File: config.mk
export PLATFORM = ihp-sg13g2
export DESIGN_NAME = mips_register_file
export DESIGN_NICKNAME = d
export VERILOG_FILES = /design/src/rtl/mips_register_file.sv
export SDC_FILE = /design/constraint.sdc
export NUM_CORES = 2
export LEC_CHECK = 0
export BUFFER_PORTS_ARGS = -buffer_cell sg13g2_buf_2
export CORE_UTILIZATION = 60
export DETAILED_ROUTE_END_ITERATION = 10
export GPL_TIMING_DRIVEN = 0
export PLACE_DENSITY = 0.8
export SLEW_MARGIN = 20
export SYNTH_ARGS = -nofsm -noshare
export SYNTH_HDL_FRONTEND = slang
export SYNTH_SLANG_ARGS = --single-unit
export TNS_END_PERCENT = 30
File: constraint.sdc
create_clock -name clk -period 1.8 [get_ports clk]
set_input_delay 0.18 -clock clk [delete_from_list [all_inputs] [get_ports clk]]
set_output_delay 0.18 -clock clk [all_outputs]
set_load 0.005 [all_outputs]
File: src/rtl/mips_register_file.sv
// MIPS general-purpose register file: two combinational read ports, one
// synchronous write port, register 0 hardwired to zero.
module mips_register_file #(
  parameter int WIDTH = 32,
  parameter int SIZE  = 5
) (
  input  logic             clk,
  input  logic             reset,
  input  logic             reg_write_i,
  input  logic [SIZE-1:0]  write_register_i,
  input  logic [WIDTH-1:0] write_data_i,
  input  logic [SIZE-1:0]  read_register_1_i,
  input  logic [SIZE-1:0]  read_register_2_i,
  output logic [WIDTH-1:0] read_data_1_o,
  output logic [WIDTH-1:0] read_data_2_o
);

  localparam int NREG = 1 << SIZE;

  // Entry 0 has no storage; it is synthesised away as a constant zero.
  logic [WIDTH-1:0] regs_r [1:NREG-1];
  logic [NREG-1:1]  wr_en_s;
  logic [WIDTH-1:0] rd1_s;
  logic [WIDTH-1:0] rd2_s;

  // One-hot write decoder gated by the write enable
  always_comb begin
    wr_en_s = '0;
    for (int i = 1; i < NREG; i++) begin
      if (reg_write_i && (write_register_i == SIZE'(i))) begin
        wr_en_s[i] = 1'b1;
      end else begin
        wr_en_s[i] = 1'b0;
      end
    end
  end

  // Register storage with asynchronous clear
  always_ff @(posedge clk or negedge reset) begin
    if (!reset) begin
      for (int i = 1; i < NREG; i++) begin
        regs_r[i] <= '0;
      end
    end else begin
      for (int i = 1; i < NREG; i++) begin
        if (wr_en_s[i]) begin
          regs_r[i] <= write_data_i;
        end else begin
          regs_r[i] <= regs_r[i];
        end
      end
    end
  end

  // Read port 1 mux; index 0 returns zero
  always_comb begin
    rd1_s = '0;
    if (read_register_1_i != {SIZE{1'b0}}) begin
      rd1_s = regs_r[read_register_1_i];
    end else begin
      rd1_s = '0;
    end
  end

  // Read port 2 mux; index 0 returns zero
  always_comb begin
    rd2_s = '0;
    if (read_register_2_i != {SIZE{1'b0}}) begin
      rd2_s = regs_r[read_register_2_i];
    end else begin
      rd2_s = '0;
    end
  end

  assign read_data_1_o = rd1_s;
  assign read_data_2_o = rd2_s;

endmodule

==> results.cfg <==
[clocking]
clock_latency_ns = 0.41
cts_tree = done
numCtsBuffers = 173
cts.sinks = 992
htreeDepth = 5
cts.path.max_buffers = 4
clkTransAtPathRegs_ns = 0.03
cts_root_buf = buf_16

[logic_synthesis]
synth_comb_area_leader = multiplexers
ys_top_cells_by_area = dfrbpq_1 48%, mux2_1 21%, mux4_1 19%
synthMuxAreaShare_pct = 39.6
synthFlopType = dfrbpq_1
yosysMostFrequentCell = mux2_1
synthCells = 3548
netlist.area_leader.share_pct = 48.5
synth_seq_area_share_pct = 48.5
synth_compound_area_share_pct = 2.50
synth.net_count = 3598
syn_area_per_cell_um2 = 28.2
synth.distinct_cells = 30
synth_xor_area_share_pct = 0
netlist_area_um2 = 100000
yosysTopAreaCell = dfrbpq_1
synth_seq_cells = 992
synth_simple_gate_area_share_pct = 1.76
yosys-top-cells-count = 1148 x mux2_1, 992 x dfrbpq_1, 495 x mux4_1
yosys_warnings = 1

[cells_and_area]
drive_above_1_share_pct = 19.7
layout.nets = 4448
final_area_um2 = 118000
largest_reg_flops = 992
area_growth_pct = 17.7
top_regs = regs_r: 992 flops
top_register = regs_r
stdcell_count = 4402

[worst_setup_path]
endpoint_kind = primary output
crit_buf_inv = 7
path_cells = buf_8 > buf_8 > buf_8 > buf_16 > buf_8 > buf_16 > mux4_1 > nand2b_1 > a221oi_1 > a221oi_1 > buf_2
critPathMaxStageDelay_ns = 0.41
critPathKind = input port to primary output
cp-start-kind = input port
crit_path_max_fanout = 8
slowest_stage = a221oi_1
crit_arrival_ns = 1.74
required_ns = 1.62
cp_top_family = buffers and inverters
cpMostUsedCell = buf_8

[placed_design]
dp.cells = 4140
dpl-instance-area_um2 = 105000
dpl.hpwl_um = 257000
place_congestion = 0.570
portBuffers = 65

[timing]
fin_crit_sh_pct = 107
max_freq_ghz = 0.521
skew_ns = 0
slew_headroom_pct = 78.2
period_needed_ns = 1.92
rsz0062_at_grt = true
tightest_slew_ns = 0.547
fin_ws_ns = -0.119
final-max-slew-violation-count = 0
finalHoldViolCount = 0
setup_viol = 11
drv_fanout = 1

[global_routing]
grt_max_degree = 17
grt_pass1_vias = 39242
grt_pass1_wl_um = 433000
grt.total_usage_pct = 21.2
grt_busiest_layer = Metal2
grtUsagemetal3_pct = 34.8
grtUsagemetal2_pct = 44.2
metal4_usage_pct = 5.41
antenna_found_initial = 1
globalRouteOverflowTotal = 0

[route]
drt_iter0_drc = 5375
route.detailed.vias_per_inst = 9.32
wl_um = 334000
wl_per_cell_um = 75.8
first_pass_iters = 5
drc = 0
ant_nets = 0
vias = 41024

[pwr]
p_leak_nw = 4200
power.density_nw_per_um2 = 596
peakVddDrop_v = 0.0266

[die]
tap_cells = 0
std_cell_rows = 107
start_util_pct = 60.7
die_h_um = 444
coreArea_um2 = 165000
dieArea_um2 = 197000
pin_count = 114
die_x_um = 444

[hold_path]
hp-class = input port to flop

[outcome]
status = complete, but fails checks
violations = fanout limit, setup timing

[job]
maxCapViolCount = 0
## worst register-to-register path: cells and delay by family, from the launching register on
family / cells / stage delay (ns)
buffers and inverters: 1 / 0.09
DFF: 1 / 0.19
muxes: 1 / 0.11
## metrics by stage
| step | setup TNS (ns) | hold slack [ns] | setup slack [ns] | util, % | power, mW |
|---|---|---|---|---|---|
| finish | -0.274 | 0.0721 | -0.119 | 71.5 | 70.3 |
| global route | -0.614 | 0.00455 | -0.137 | 71.5 | 71.2 |
| CTS | -0.310 | 0.000105 | -0.111 | 70.8 | 69.1 |
| detailed placement | -111.42 | 0.321 | -2.04 | 63.4 | 47.5 |
| global placement | - | 0.318 | -10.76 | 61.1 | 48.1 |
| floorplan | 0 | 0.277 | 0.585 | - | 43.6 |
## cell families (layout without fill, tap and decap cells)
logic type	Yosys count	after routing
compound gates	225	225
mux	1645	1645
flops	992	992
buf+inv	478	1330
simple gates	208	208
other cells	0	2
## where the power goes
group | internal, mW | total, mW | switching, mW
Clock | 14.3 | 21.7 | 7.38
Combinational | 6.13 | 10.7 | 4.60
Sequential | 35.4 | 37.8 | 2.39
## worst paths after layout
| kind | from | endpoint | slack (ns) | cells after the start |
|---|---|---|---|---|
| setup / recovery | read_register_1_i[1] | read_data_1_o[20] | -0.12 | 11 |
| hold / removal | write_data_i[30] | regs_r[958] | 0.07 | 2 |
| setup reg to reg | regs_r[789] | regs_r[789] | 1.29 | 2 |
| hold reg to reg | regs_r[596] | regs_r[596] | 0.33 | 1 |
| max in group asynchronous | reset | regs_r[942] | 0 | 7 |
| min in group asynchronous | reset | regs_r[485] | 0.52 | 3 |
## cells in the final DEF (no fill, tap or decap), types with 45 or more instances in the layout
cell / instances
buf_4: 106
mux4_1: 495
buf_16: 272
nand2_1: 54
dfrbpq_1: 970
a22oi_1: 93
a221oi_1: 45
buf_1: 518
buf_8: 237
mux2_1: 1141
buf_2: 157
## area by class of cell
type | instances | area (µm²)
antenna | 2 | 10.9
sequential | 992 | 48600
timing repair buffer | 676 | 8380
multi-input combinational | 2078 | 44200
inverter | 16 | 88.9
clock buffer | 177 | 8030
fill | 5918 | 47100
buffer | 461 | 8640
## routing by layer
metal	vias to the layer above	routed length [µm]
Metal5	-	8060
Metal3	3465	151000
Metal4	358	44200
Metal2	20528	131000
Metal1	16673	-
## what timing repair did
action	in CTS	in global routing
gates resized for setup	526	89
hold buffers	23	1
setup buffers	37	24
hold endpoints to repair	23	1
endpoints found under the setup margin	64	45
pin swaps	15	17
Power figures use the tool's default switching activity.
